File: src/rtl/irq_arbiter_pkg.sv
// Shared constants for the platform interrupt arbiter: register addresses,
// the "no interrupt" ID and the claim-ID width helper.
package irq_arbiter_pkg;

  localparam logic [4:0] IRQ_A_PENDING   = 5'd0;
  localparam logic [4:0] IRQ_A_ENABLE    = 5'd1;
  localparam logic [4:0] IRQ_A_THRESHOLD = 5'd2;
  localparam logic [4:0] IRQ_A_CLAIM     = 5'd3;
  localparam logic [4:0] IRQ_A_PRIO_BASE = 5'd8;

  localparam int unsigned IRQ_ID_NONE = 0;

  // IDs run 1..n_src with 0 reserved for "none".
  function automatic int unsigned irq_id_width(int unsigned n_src);
    return $clog2(n_src + 1);
  endfunction

endpackage

File: src/rtl/irq_gateway.sv
// Per-source interrupt gateway: 2-flop synchroniser plus pending and
// in-service flags driven by the arbiter's claim/complete pulses.
module irq_gateway (
  input  logic CLK,
  input  logic reset,
  input  logic src_i,
  input  logic claim_i,
  input  logic complete_i,
  output logic pending_o
);

  logic sync1_q, sync2_q;
  logic pending_q, pending_d;
  logic in_service_q, in_service_d;

  always_comb begin
    pending_d    = pending_q;
    in_service_d = in_service_q;
    if (claim_i) begin
      pending_d    = 1'b0;
      in_service_d = 1'b1;
    end else begin
      if (complete_i) in_service_d = 1'b0;
      // Re-pend only once the previous request has been fully retired.
      if (sync2_q && !pending_q && !in_service_q) pending_d = 1'b1;
    end
  end

  always_ff @(posedge CLK or posedge reset) begin
    if (reset) begin
      sync1_q      <= 1'b0;
      sync2_q      <= 1'b0;
      pending_q    <= 1'b0;
      in_service_q <= 1'b0;
    end else begin
      sync1_q      <= src_i;
      sync2_q      <= sync1_q;
      pending_q    <= pending_d;
      in_service_q <= in_service_d;
    end
  end

  assign pending_o = pending_q;

endmodule

File: src/rtl/irq_arbiter.sv
// Interrupt arbiter top: register file, winner selection and read mux.
// Define IRQ_ARBITER_PRIO_EN for per-source priority registers; otherwise all sources have priority 1.
module irq_arbiter
  import irq_arbiter_pkg::*;
#(
  parameter int unsigned N_SRC  = 8,
  parameter int unsigned PRIO_W = 3
) (
  input  logic              CLK,
  input  logic              reset,
  input  logic [N_SRC-1:0]  src,
  input  logic [4:0]        A,
  input  logic              WE,
  input  logic              RE,
  input  logic [31:0]       WD,
  output logic [31:0]       RD,
  output logic              externalIRQ
);

  localparam int unsigned ID_W = irq_id_width(N_SRC);

  logic [N_SRC-1:0]  enable_q, enable_d;
  logic [PRIO_W-1:0] threshold_q, threshold_d;
  logic [ID_W-1:0]   best_id_q, best_id_d;
  logic [PRIO_W-1:0] best_prio;
  logic [PRIO_W-1:0] prio_eff [N_SRC];
  logic [N_SRC-1:0]  pending, claim_vec, complete_vec, cand;
  logic              claim_en, complete_en;
  logic              unused_wd;

  assign claim_en    = RE && (A == IRQ_A_CLAIM);
  assign complete_en = WE && (A == IRQ_A_CLAIM);
  assign unused_wd   = ^WD;

  always_comb begin
    claim_vec    = '0;
    complete_vec = '0;
    for (int i = 0; i < N_SRC; i++) begin
      claim_vec[i]    = claim_en && (best_id_q == ID_W'(i + 1));
      complete_vec[i] = complete_en && (WD[4:0] == 5'(i + 1));
    end
  end

  for (genvar g = 0; g < N_SRC; g++) begin : g_gw
    irq_gateway u_gw (
      .CLK        (CLK),
      .reset      (reset),
      .src_i      (src[g]),
      .claim_i    (claim_vec[g]),
      .complete_i (complete_vec[g]),
      .pending_o  (pending[g])
    );
  end

  always_comb begin
    enable_d    = enable_q;
    threshold_d = threshold_q;
    if (WE && (A == IRQ_A_ENABLE))    enable_d    = WD[N_SRC-1:0];
    if (WE && (A == IRQ_A_THRESHOLD)) threshold_d = WD[PRIO_W-1:0];
  end

`ifdef IRQ_ARBITER_PRIO_EN
  logic [PRIO_W-1:0] prio_q [N_SRC];
  logic [PRIO_W-1:0] prio_d [N_SRC];

  always_comb begin
    prio_d = prio_q;
    for (int i = 0; i < N_SRC; i++) begin
      if (WE && (int'(A) == int'(IRQ_A_PRIO_BASE) + i)) prio_d[i] = WD[PRIO_W-1:0];
    end
  end

  always_ff @(posedge CLK or posedge reset) begin
    if (reset) begin
      for (int i = 0; i < N_SRC; i++) prio_q[i] <= '0;
    end else begin
      prio_q <= prio_d;
    end
  end

  assign prio_eff = prio_d;
`else
  always_comb begin
    for (int i = 0; i < N_SRC; i++) prio_eff[i] = PRIO_W'(1);
  end
`endif

  // Winner is taken from the post-edge view: fresh register values and the
  // claimed source already removed, so back-to-back claims never repeat.
  always_comb begin
    best_id_d = ID_W'(IRQ_ID_NONE);
    best_prio = '0;
    cand      = pending & ~claim_vec & enable_d;
    for (int i = 0; i < N_SRC; i++) begin
      if (cand[i] && (prio_eff[i] > threshold_d) && (prio_eff[i] > best_prio)) begin
        best_prio = prio_eff[i];
        best_id_d = ID_W'(i + 1);
      end
    end
  end

  always_ff @(posedge CLK or posedge reset) begin
    if (reset) begin
      enable_q    <= '0;
      threshold_q <= '0;
      best_id_q   <= '0;
    end else begin
      enable_q    <= enable_d;
      threshold_q <= threshold_d;
      best_id_q   <= best_id_d;
    end
  end

  assign externalIRQ = (best_id_q != ID_W'(IRQ_ID_NONE));

  always_comb begin
    RD = '0;
    case (A)
      IRQ_A_PENDING:   RD[N_SRC-1:0]  = pending;
      IRQ_A_ENABLE:    RD[N_SRC-1:0]  = enable_q;
      IRQ_A_THRESHOLD: RD[PRIO_W-1:0] = threshold_q;
      IRQ_A_CLAIM:     RD[ID_W-1:0]   = best_id_q;
      default: begin
`ifdef IRQ_ARBITER_PRIO_EN
        for (int i = 0; i < N_SRC; i++) begin
          if (int'(A) == int'(IRQ_A_PRIO_BASE) + i) RD[PRIO_W-1:0] = prio_q[i];
        end
`endif
      end
    endcase
  end

endmodule
File: config.mk
export PLATFORM = asap7
export DESIGN_NAME = irq_arbiter
export DESIGN_NICKNAME = d
export VERILOG_FILES = /design/src/rtl/irq_arbiter_pkg.sv /design/src/rtl/irq_gateway.sv /design/src/rtl/irq_arbiter.sv
export SDC_FILE = /design/constraint.sdc
export NUM_CORES = 1
export LEC_CHECK = 0
export BUFFER_PORTS_ARGS = -buffer_cell BUFx4_ASAP7_75t_R
export CAP_MARGIN = 20
export CORE_AREA = 3 3 11.6 11.8
export CORNER = BC
export CTS_CLUSTER_DIAMETER = 8
export DETAILED_ROUTE_END_ITERATION = 12
export DIE_AREA = 0 0 14.6 14.8
export PLACE_DENSITY_LB_ADDON = 0.12
export SLEW_MARGIN = 20
export SYNTH_ARGS = -nofsm -noshare
export SYNTH_HDL_FRONTEND = slang
export SYNTH_SLANG_ARGS = --single-unit
export TNS_END_PERCENT = 30
File: constraint.sdc
# times in ps, capacitances in fF
create_clock -name CLK -period 281 [get_ports CLK]
set_input_delay 42.15 -clock CLK [delete_from_list [all_inputs] [get_ports CLK]]
set_output_delay 42.15 -clock CLK [all_outputs]
set_load 2 [all_outputs]
# Yosys cells after proc, flatten, opt, wreduce, memory -nomap -nowiden
# Cells that the tools add are included.
dict set report totals {
  word_cells 202
  output_inout_bits 33
  ff_bits 47
}
dict set report classes {
  order_cmp 8
  reduce_logical 85
  bitwise_logic 3
  muxes 52
  eq_ne 19
}
# cell n
set op_table {}
lappend op_table {{$logic_and A1 B1 Y1} 51}
lappend op_table {{$mux W1} 34}
lappend op_table {{$reduce_bool A2 Y1} 16}
lappend op_table {{$mux W4} 7}
lappend op_table {{$gt A1 B3 Y1 const A} 8}
lappend op_table {{$mux W3} 7}
lappend op_table {{$eq A5 B2 Y1 const B} 4}
lappend op_table {{$eq A5 B3 Y1 const B} 4}
lappend op_table {{$and A8 B8 Y8} 2}
lappend op_table {{$eq A4 B3 Y1 const B} 4}
lappend op_table {{$logic_not A1 Y1} 16}
lappend op_table {{$pmux W3 S4} 1}
lappend op_table {{$eq A5 B1 Y1 const B} 2}
lappend op_table {{$eq A4 B2 Y1 const B} 2}
lappend op_table {{$mux W8} 1}
lappend op_table {{$not A8 Y8} 1}
lappend op_table {{$pmux W4 S2} 1}
lappend op_table {{$eq A5 B4 Y1 const B} 1}
lappend op_table {{$logic_not A5 Y1} 1}
lappend op_table {{$eq A4 B1 Y1 const B} 1}
lappend op_table {{$eq A4 B4 Y1 const B} 1}
lappend op_table {{$reduce_bool A4 Y1} 1}
lappend op_table {{$pmux W1 S3} 1}

# Logic depth before layout (Yosys ltp)
# Gate-level depths: netlist (run 1).
dict set report logic_depth {
  ltp_word 29
  mapped_depth 8
  depth_no_buf 6
}

# Cells and area by module
# A second synthesis (run 1) with hierarchy kept.
dict set report hier_totals {
  cells_unflattened 287
  hier_area_um2 38.098
}
# module cells_each n_inst seq_area_each_um2 area_per_inst_um2
set modules_own_cells {}
lappend modules_own_cells {irq_arbiter 183 1 5.686 20.835}
lappend modules_own_cells {irq_gateway 13 8 1.516 2.158}

# Least setup slack after synthesis (run 1)
# Ideal clock, no wire load.
dict set report synth_path {
  kind {input to register}
  startpoint {input A[4]}
  endpoint {register best_id_q[0]}
  path_stages 7
  t_arrival_ps 210.9
  t_required_ps 265.5
  slack_ps 54.7
  path_buffers 1
  setup_ps 15.5
  cell_sequence {OR3x2 -> OR3x1 -> BUFx6f -> OR4x1 -> AO32x1 -> OR5x1 -> OAI22x1}
}
dict set report synth_between {
  elab_chain_len 29
  elab_cells_between_ends 57
}
# element line_no
set synth_lines {}
lappend synth_lines {{start, declared} irq_arbiter.sv:12} ;# input logic [4:0] A,
lappend synth_lines {{branches (longest 28 deep; another with $gt A1 B3 Y1)} -}
lappend synth_lines {{$mux W4 (*)} irq_arbiter.sv:95} ;# if (cand[i] && (prio_eff[i] > threshold_d) && (prio_eff[i] > best_prio)) begin
lappend synth_lines {{net best_id_d[0]} irq_arbiter.sv:24} ;# logic [ID_W-1:0] best_id_q, best_id_d;
lappend synth_lines {{end signal, assigned} irq_arbiter.sv:110} ;# best_id_q <= best_id_d;
lappend synth_lines {{end, declared} irq_arbiter.sv:24}
# Mark *: on every way through the listed nets, which the timed path passes.
# A chain may end at the register's enable or synchronous reset.

# Worst setup path after layout (run 1)
dict set report layout_path {
  startpoint {input A[4]}
  endpoint {output RD[2]}
}
dict set report layout_between {
  elab_chain_len 2
  elab_cells_between_ends 5
}
# element line_no
set layout_lines {}
lappend layout_lines {{$eq A5 B2 Y1 (tied with other cells)} irq_arbiter.sv:118} ;# case (A)
lappend layout_lines {{$pmux W3 S4 (*)} irq_arbiter.sv:118}
lappend layout_lines {{end, declared} irq_arbiter.sv:16} ;# output logic [31:0] RD,
# Every way passes the cells marked *; elsewhere a longest branch is shown, timed or not.

==> impl_metrics.json, run 1 <==
{
  "initial_utilization_pct": 52.4,
  "core_area_um2": 71.4,
  "setup_tns_ps": 0,
  "clock-root-buffer": "BUFx2",
  "grt_pass1_wl_um": 1260,
  "outcome": "finished, final reports clean",
  "top_layer": "M5",
  "yosysUniqueCellTypes": 37,
  "dp_hpwl_um": 654,
  "setup_viol_count_final": 0,
  "hold_viol": 0,
  "htreeDepth": 2,
  "syn_inst": 258,
  "m4_wirelength_um": 110,
  "die_y_um": 14.8,
  "timing.fmax_mhz": 4320,
  "clock_latency_ps": 43,
  "p_leak_nw": 21.2,
  "cap_violations": 0,
  "fin_crit_ps": 231,
  "cts_resized": 0,
  "critPathMaxFanout": 6,
  "path_clk_slew_ps": 36,
  "route.detailed.drc": 0,
  "dieWidth_um": 14.6,
  "viasPerCell": 6.26,
  "cts_setup_buffers": 0,
  "grt_overflow_total": 0,
  "synthFlopType": "DFFASRHQNx1",
  "synth_top_area_share_pct": 47.6,
  "cts.sinks": 47,
  "area.growth.synth_to_final_pct": 18.7,
  "netlist_area_um2": 37.4,
  "n_antenna_cell": 0,
  "nFillCells": 413,
  "grt_pass1_vias": 2437,
  "synth-seq-cells": 47,
  "worstSetupEndpointType": "output port",
  "reg2reg_depth": 6,
  "async_reset_ff_share_pct": 100,
  "globalplace.congestion": 0.561,
  "ant_nets": 0,
  "port_buffers": 33,
  "cp.arrival_ps": 189,
  "min_path_cells": 2,
  "grt_setup_unrepaired": "no",
  "numCtsBuffers": 5,
  "wl_per_cell_um": 2.00,
  "maxSlewViolCount": 0,
  "fin_nets": 391,
  "yosysTopAreaCell": "DFFASRHQNx1",
  "io_pins": 82,
  "route.m3.wl_um": 370,
  "final_util_pct": 62.2,
  "drt-initial-drc-count": 67,
  "wirelength_um": 808,
  "synth.most_common_cell": "DFFASRHQNx1",
  "grt_max_degree": 48,
  "worst_pin_slew_ps": 103,
  "synth.avg_cell_area_um2": 0.145,
  "cts_tree": "done",
  "yosysWarnings": 1,
  "track_usage_pct": 4.62,
  "ys_top_cells_by_count": "47 x DFFASRHQNx1, 39 x INVx1, 32 x BUFx2",
  "clockBufferDepth": 2,
  "hold_buffers": 8,
  "criticalPathCategory": "primary input to output port",
  "synth_area_leaders": "DFFASRHQNx1 48%, BUFx2 6.2%, INVx1 4.6%",
  "wl_m2_um": 278,
  "hp-class": "primary input to register",
  "skew_ps": 4.58,
  "power_density_mw_per_mm2": 10900,
  "critPathLaunchType": "primary input",
  "max-vdd-ir-drop_mv": 3.64,
  "die-area_um2": 216,
  "vias": 2534,
  "slew_headroom_pct": 67.7,
  "yosysSeqAreaShare_pct": 47.6,
  "floorplan.rows": 31,
  "cp.required_ps": 239,
  "period_share_pct": 82.3,
  "firstDrtPassIters": 4,
  "drive_gt1_share_pct": 26.5
}
==> registers in the layout, summed over array words and instances (netlist names) <==
register and count:
g_gw.u_gw.sync2_q 8, g_gw.u_gw.sync1_q 8, threshold_q 3, best_id_q 4
enable_q 8, g_gw.u_gw.in_service_q 8, g_gw.u_gw.pending_o 8
==> worst paths after layout <==
kind / start / slack [ps] / endpoint
max: A[4] / 50 / RD[2]
min: src[5] / 10 / g_gw[5].u_gw.sync1_q
max reg2reg: best_id_q[2] / 50 / best_id_q[0]
min reg2reg: g_gw[0].u_gw.sync1_q / 31 / g_gw[0].u_gw.sync2_q
max in group asynchronous: reset / 221 / threshold_q[2]
min in group asynchronous: reset / 30 / g_gw[5].u_gw.sync1_q
==> cell families (layout without fill, tap and decap cells) <==
group / after synthesis / after routing / share of synthesized area [%]
buffers and inverters: 77 / 93 / 12.7
AND/OR/NAND/NOR: 76 / 76 / 20.9
AO/OA/AOI/OAI: 56 / 56 / 18.5
flip-flops: 47 / 47 / 47.6
other: 2 / 71 / 0.234
==> layout by cell type (no fill, tap or decap), types with 2 or more instances in the layout <==
master,count
AND2x2,6
OAI22x1,6
OR2x2,3
OR3x1,2
NOR2x1,8
AOI21x1,7
OA21x2,10
TIEHIx1,47
BUFx2,13
OA22x2,6
BUFx3,5
INVx3,2
INVx1,39
AND3x1,7
TIELOx1,24
AO21x1,11
AOI211x1,3
DFFASRHQNx1,47
OR4x2,6
NAND3x1,4
AND4x1,8
NAND2x1,10
AND5x1,12
OR4x1,5
BUFx4,33
OAI21x1,7
==> through the flow <==
step | total power, W | hold slack [ps] | instances | instance area (um2) | setup WS, ps
after floorplan | 0.000347 | 30.8 | 327 | 40.4 | 54.7
final | 0.000484 | 10.1 | 405 | 44.4 | 49.7
after detailed placement | 0.000363 | 31.2 | 389 | 43.0 | 22.3
after global placement | 0.000361 | 30.9 | 389 | 43.0 | 23.3
after CTS | 0.000485 | 9.75 | 405 | 44.4 | 49.4
after global routing | 0.000501 | 6.33 | 405 | 44.4 | 42.4
==> worst max-delay path, stage by stage <==
cell and delay (ps):
BUFx4 17, OR3x2 27, OR3x1 32, BUFx3 22, OA22x2 19, NAND2x1 9
BUFx4 19
==> cell type report <==
type / count / area, um2 / area share [%]
clock inverters: 3 / 0.496 / 1.12
flip-flops and latches: 47 / 17.8 / 40.1
repair buffers: 46 / 4.39 / 9.88
multi-input cells: 132 / 14.7 / 33.2
well taps: 62 / 1.81 / 4.07
inverters: 39 / 1.71 / 3.84
clock buffers: 5 / 0.365 / 0.820
tie cells: 71 / 3.11 / 6.99
==> layer usage <==
layer  vias to the layer above  track usage [%]
M2                        1373             9.16
M6                           0                0
M3                         158             8.82
M5                           0             1.73
M7                           -                0
M4                          39             2.91
M1                         964                -
==> power breakdown <==
group / switching (W) / internal, W / total, W
Combinational: 0.0000619 / 0.0000503 / 0.000112
Sequential: 0.0000190 / 0.000229 / 0.000248
Clock: 0.0000904 / 0.0000336 / 0.000124
Note: power is estimated with default switching activity, not from simulation.
==> run 2, diff against run 1 <==
Settings changed: CORE_AREA 3 3 11.6 11.8 to 3 3 12 12.2, DIE_AREA 0 0 14.6 14.8 to 0 0 15 15.2.
Clock period 281 ps to 205 ps, I/O delays scaled along.
==> impl_metrics.json, run 2 (synthesis results as in run 1) <==
{
  "outcome": "complete, but fails checks",
  "failed_checks": "setup timing",
  "clock_latency_ps": 42,
  "clock-root-buffer": "BUFx2",
  "n_antenna_cell": 0,
  "criticalPathCategory": "register to register",
  "timing.fmax_mhz": 4860,
  "fin_ws_ps": -0.694,
  "crit_chain": "AND4x1 -> AND5x2 -> AOI211x1 -> AO22x2 -> OR5x1 -> OAI22x1",
  "grt_pass1_wl_um": 1330,
  "p_leak_nw": 27.2,
  "cts.sinks": 47,
  "cpPeakStageDelay_ps": 56,
  "skew_ps": 5.19,
  "stdcell_area_um2": 49.4,
  "maxSlewViolCount": 0,
  "reg2reg_depth": 6,
  "hold_end": "threshold_q[2]",
  "grt_setup_unrepaired": "yes",
  "wl_per_cell_um": 1.89,
  "nFillCells": 479,
  "crit_family": "simple AND/OR/NAND/NOR gates",
  "min_path_cells": 2,
  "dp_hpwl_um": 718,
  "critPathLaunchType": "register",
  "slew_headroom_pct": 65.0,
  "fin_crit_ps": 206,
  "grt_pass1_vias": 2577,
  "cap_violations": 0,
  "setup_tns_ps": -0.694,
  "min_from": "WD[2]",
  "rr_startpoint": "best_id_q[2]",
  "power_density_mw_per_mm2": 14300,
  "viasPerCell": 6.03,
  "r2r_end": "best_id_q[0]",
  "layout_commonest_cell": "BUFx3",
  "post-place-ws_ps": -22.9,
  "drive_gt1_share_pct": 37.8,
  "worst_pin_slew_ps": 112,
  "firstDrtPassIters": 3,
  "wirelength_um": 874,
  "setup_viol_count_final": 1,
  "track_usage_pct": 4.59,
  "floorplan.rows": 33,
  "critPathMaxFanout": 4,
  "ant_nets": 0,
  "grt_overflow_total": 0,
  "multiInputGateArea_um2": 14.9,
  "port_buffers": 33,
  "fin_nets": 445,
  "numCtsBuffers": 5,
  "hp-class": "primary input to register",
  "dieWidth_um": 15,
  "period_share_pct": 100,
  "r2r_setup_slack_ps": -0.7,
  "area.growth.synth_to_final_pct": 32.2,
  "crit_slowest_cell": "DFFASRHQNx1",
  "max-vdd-ir-drop_mv": 4.16,
  "htreeDepth": 2,
  "globalplace.congestion": 0.542,
  "holdWs_ps": 10.9,
  "register_area_um2": 17.8,
  "cp_num_buf_inv": 0,
  "crit_cells": 6,
  "path_clk_slew_ps": 34,
  "final_cell_mix": "48 x BUFx3, 47 x DFFASRHQNx1, 47 x TIEHIx1, 37 x INVx1, 31 x BUFx4",
  "core_area_um2": 79.9,
  "cp.required_ps": 235,
  "die-area_um2": 228,
  "worstSetupEndpointType": "register",
  "grt_max_degree": 48,
  "hold_viol": 0,
  "initial_utilization_pct": 46.8,
  "drt-initial-drc-count": 65,
  "vias": 2793,
  "die_y_um": 15.2,
  "cp.arrival_ps": 236,
  "cts_setup_buffers": 0,
  "route.detailed.drc": 0,
  "cts_tree": "done",
  "io_pins": 82,
  "placed_cell_area_um2": 47.3,
  "clockBufferDepth": 2
}
-- run 2: changes by cell type in the layout (fill, tap and decap cells not counted), sizes merged --
cell | before | now
BUF | 51 | 107
CKINVDC | 1 | 0
INV | 41 | 40
-- run 2: worst register-to-register path, stage delays in order (launching register included) --
cell and delay [ps]:
DFFASRHQNx1 56, AND4x1 28, AND5x2 27, AOI211x1 13, AO22x2 26, OR5x1 34
OAI22x1 11
-- run 2: cell type report --
cell class,instances,share of cell area (%)
tie,71,6.28
sequential,47,36.0
tap,66,3.89
clock inverter,1,0.206
multi-input combinational,132,30.2
timing repair buffer,100,18.6
clock buffer,7,1.24
inverter,39,3.51
-- run 2: worst max-delay path by stage --
| stage | startpoint | end | slack, ps |
|---|---|---|---|
| floorplan | A[4] | best_id_q[0] | -4 |
| global placement | A[4] | best_id_q[0] | -22 |
| detailed placement | A[4] | best_id_q[0] | -23 |
| CTS | best_id_q[2] | best_id_q[0] | -0.7 |
| global route | best_id_q[2] | best_id_q[0] | -5 |
| finish | best_id_q[2] | best_id_q[0] | -0.7 |
-- run 2: per-layer routing --
layer / global-route usage [%] / vias up / routed length, um
M3: 8.81 / 163 / 409
M2: 9.16 / 1527 / 301
M1: - / 1072 / -
M7: 0 / - / 0
M5: 1.63 / 0 / 44
M4: 2.86 / 31 / 118
M6: 0 / 0 / 0
-- run 2: metrics by stage --
stage	cells	total power, W	util, %
final	463	0.000708	61.9
after global routing	463	0.000733	61.9
after CTS	457	0.000707	61.2
after detailed placement	439	0.000529	59.2
after global placement	439	0.000526	59.2
after floorplan	327	0.000476	-
-- run 2: repair_timing --
action,CTS,global route
cloned,0,0
setup endpoints to repair,5,6
pin swaps,5,3
hold endpoints to repair,8,6
gates resized for setup,3,5
hold buffers,10,6
-- run 2: where the power goes --
group          internal [W]  switching, W  total (W)
logic             0.0000958     0.0000930   0.000189
clock network     0.0000661      0.000113   0.000179
registers          0.000313     0.0000265   0.000340
total              0.000475      0.000233   0.000708
==> run 3, diff against run 2 <==
Settings changed: SKIP_LAST_GASP from default to 1.
==> impl_metrics.json, run 3 (synthesis results as in run 1) <==
{
  "die-area_um2": 228,
  "stdcell_area_um2": 49.4,
  "grt_setup_unrepaired": "yes",
  "holdWs_ps": 10.9,
  "critPathMaxFanout": 4,
  "r2r_setup_slack_ps": -0.8,
  "floorplan.rows": 33,
  "cpPeakStageDelay_ps": 56,
  "clock_latency_ps": 42,
  "worstSetupEndpointType": "register",
  "core_area_um2": 79.9,
  "clockBufferDepth": 2,
  "die_y_um": 15.2,
  "dp.cells": 439,
  "r2r_end": "best_id_q[0]",
  "cts.sinks": 47,
  "numCtsBuffers": 5,
  "multiInputGateArea_um2": 14.9,
  "max-vdd-ir-drop_mv": 4.17,
  "cp_num_buf_inv": 0,
  "grt_pass1_wl_um": 1330,
  "crit_slowest_cell": "DFFASRHQNx1",
  "placed_cell_area_um2": 47.3,
  "track_usage_pct": 4.59,
  "maxSlewViolCount": 0,
  "htreeDepth": 2,
  "final_cell_mix": "50 x BUFx3, 47 x DFFASRHQNx1, 47 x TIEHIx1, 38 x INVx1, 33 x BUFx4",
  "skew_ps": 4.95,
  "wl_per_cell_um": 1.89,
  "globalplace.congestion": 0.542,
  "final_cells": 464,
  "dp_hpwl_um": 718,
  "grt_max_degree": 48,
  "fin_crit_ps": 206,
  "outcome": "complete, but fails checks",
  "min_path_cells": 2,
  "fin_ws_ps": -0.756,
  "fin_nets": 446,
  "timing.fmax_mhz": 4860,
  "grt_pass1_vias": 2577,
  "area.growth.synth_to_final_pct": 32.1,
  "hp-class": "primary input to register",
  "rr_startpoint": "best_id_q[2]",
  "crit_chain": "AND4x1 -> AND5x2 -> AOI211x1 -> AO22x2 -> OR5x1 -> OAI22x1",
  "hold_viol": 0,
  "route.detailed.drc": 0,
  "setup_viol_count_final": 2,
  "firstDrtPassIters": 2,
  "reg2reg_depth": 6,
  "dieWidth_um": 15,
  "clock-root-buffer": "BUFx2",
  "min_from": "WD[2]",
  "initial_utilization_pct": 46.8,
  "wirelength_um": 878,
  "cap_violations": 0,
  "p_leak_nw": 27.2,
  "hold_end": "threshold_q[2]",
  "register_area_um2": 17.8,
  "drive_gt1_share_pct": 37.7,
  "cp.required_ps": 235,
  "port_buffers": 33,
  "crit_family": "simple AND/OR/NAND/NOR gates",
  "nFillCells": 478,
  "total_power_w": 0.000708,
  "drt-initial-drc-count": 64,
  "power_density_mw_per_mm2": 14300,
  "critPathLaunchType": "register",
  "viasPerCell": 6.02,
  "failed_checks": "setup timing",
  "layout_commonest_cell": "BUFx3",
  "vias": 2795,
  "slew_headroom_pct": 65.1,
  "grt_overflow_total": 0,
  "criticalPathCategory": "register to register",
  "period_share_pct": 100,
  "cts_tree": "done",
  "ant_nets": 0,
  "io_pins": 82,
  "final_util_pct": 61.9,
  "n_antenna_cell": 0,
  "cp.arrival_ps": 236,
  "worst_pin_slew_ps": 112,
  "path_clk_slew_ps": 33
}
[run 3: changes by cell type in the layout (fill, tap and decap cells not counted)]
cell,change
BUFx3,+2
BUFx4f,-2
INVx1,+1
BUFx4,+2
BUFx6f,-1
INVx2,-1
[run 3: worst register-to-register path, stage by stage (launching register included)]
cell         delay, ps
DFFASRHQNx1         56
AND4x1              28
AND5x2              27
AOI211x1            13
AO22x2              26
OR5x1               34
OAI22x1             11
[run 3: worst max-delay path by stage]
stage	startpoint	depth (start not counted)	endpoint	slack (ps)
after floorplan	A[4]	7	best_id_q[0]	-4
after global placement	A[4]	7	best_id_q[0]	-22
after detailed placement	A[4]	7	best_id_q[0]	-23
after CTS	best_id_q[1]	6	best_id_q[0]	-2
after global routing	best_id_q[2]	6	best_id_q[0]	-6
final	best_id_q[2]	6	best_id_q[0]	-0.8
[run 3: final cells by class]
type	instances	share of cell area, %
inverter	39	3.48
sequential	47	36.0
timing repair buffer	101	18.6
clock inverter	1	0.206
multi-input combinational	132	30.2
clock buffer	7	1.24
tie	71	6.28
tap	66	3.89
[run 3: timing repair]
action,in CTS,in global routing
setup endpoints to repair,5,6
hold buffers,10,6
pin swaps,5,1
setup buffers,0,1
gates cloned,0,0
resized for setup,2,1
endpoints found under the hold margin,8,6
[run 3: metal layers]
| metal | GRT usage [%] | wire length [um] |
|---|---|---|
| M2 | 9.16 | 300 |
| M3 | 8.81 | 412 |
| M4 | 2.86 | 121 |
| M5 | 1.63 | 44 |
| M6 | 0 | 0 |
| M7 | 0 | 0 |
[run 3: per-stage QoR]
step / setup TNS, ps / setup WS [ps]
4_1_cts: -3.44 / -1.83
3_3_place_gp: -75.1 / -21.6
2_1_floorplan: -7.62 / -4.30
5_1_grt: -19.6 / -5.66
3_5_place_dp: -78.8 / -22.9
6_report: -1.09 / -0.756
[run 3: power by group]
| part | internal (W) | switching [W] | total [W] |
|---|---|---|---|
| registers | 0.000313 | 0.0000264 | 0.000340 |
| clock network | 0.0000660 | 0.000113 | 0.000179 |
| logic | 0.0000958 | 0.0000930 | 0.000189 |
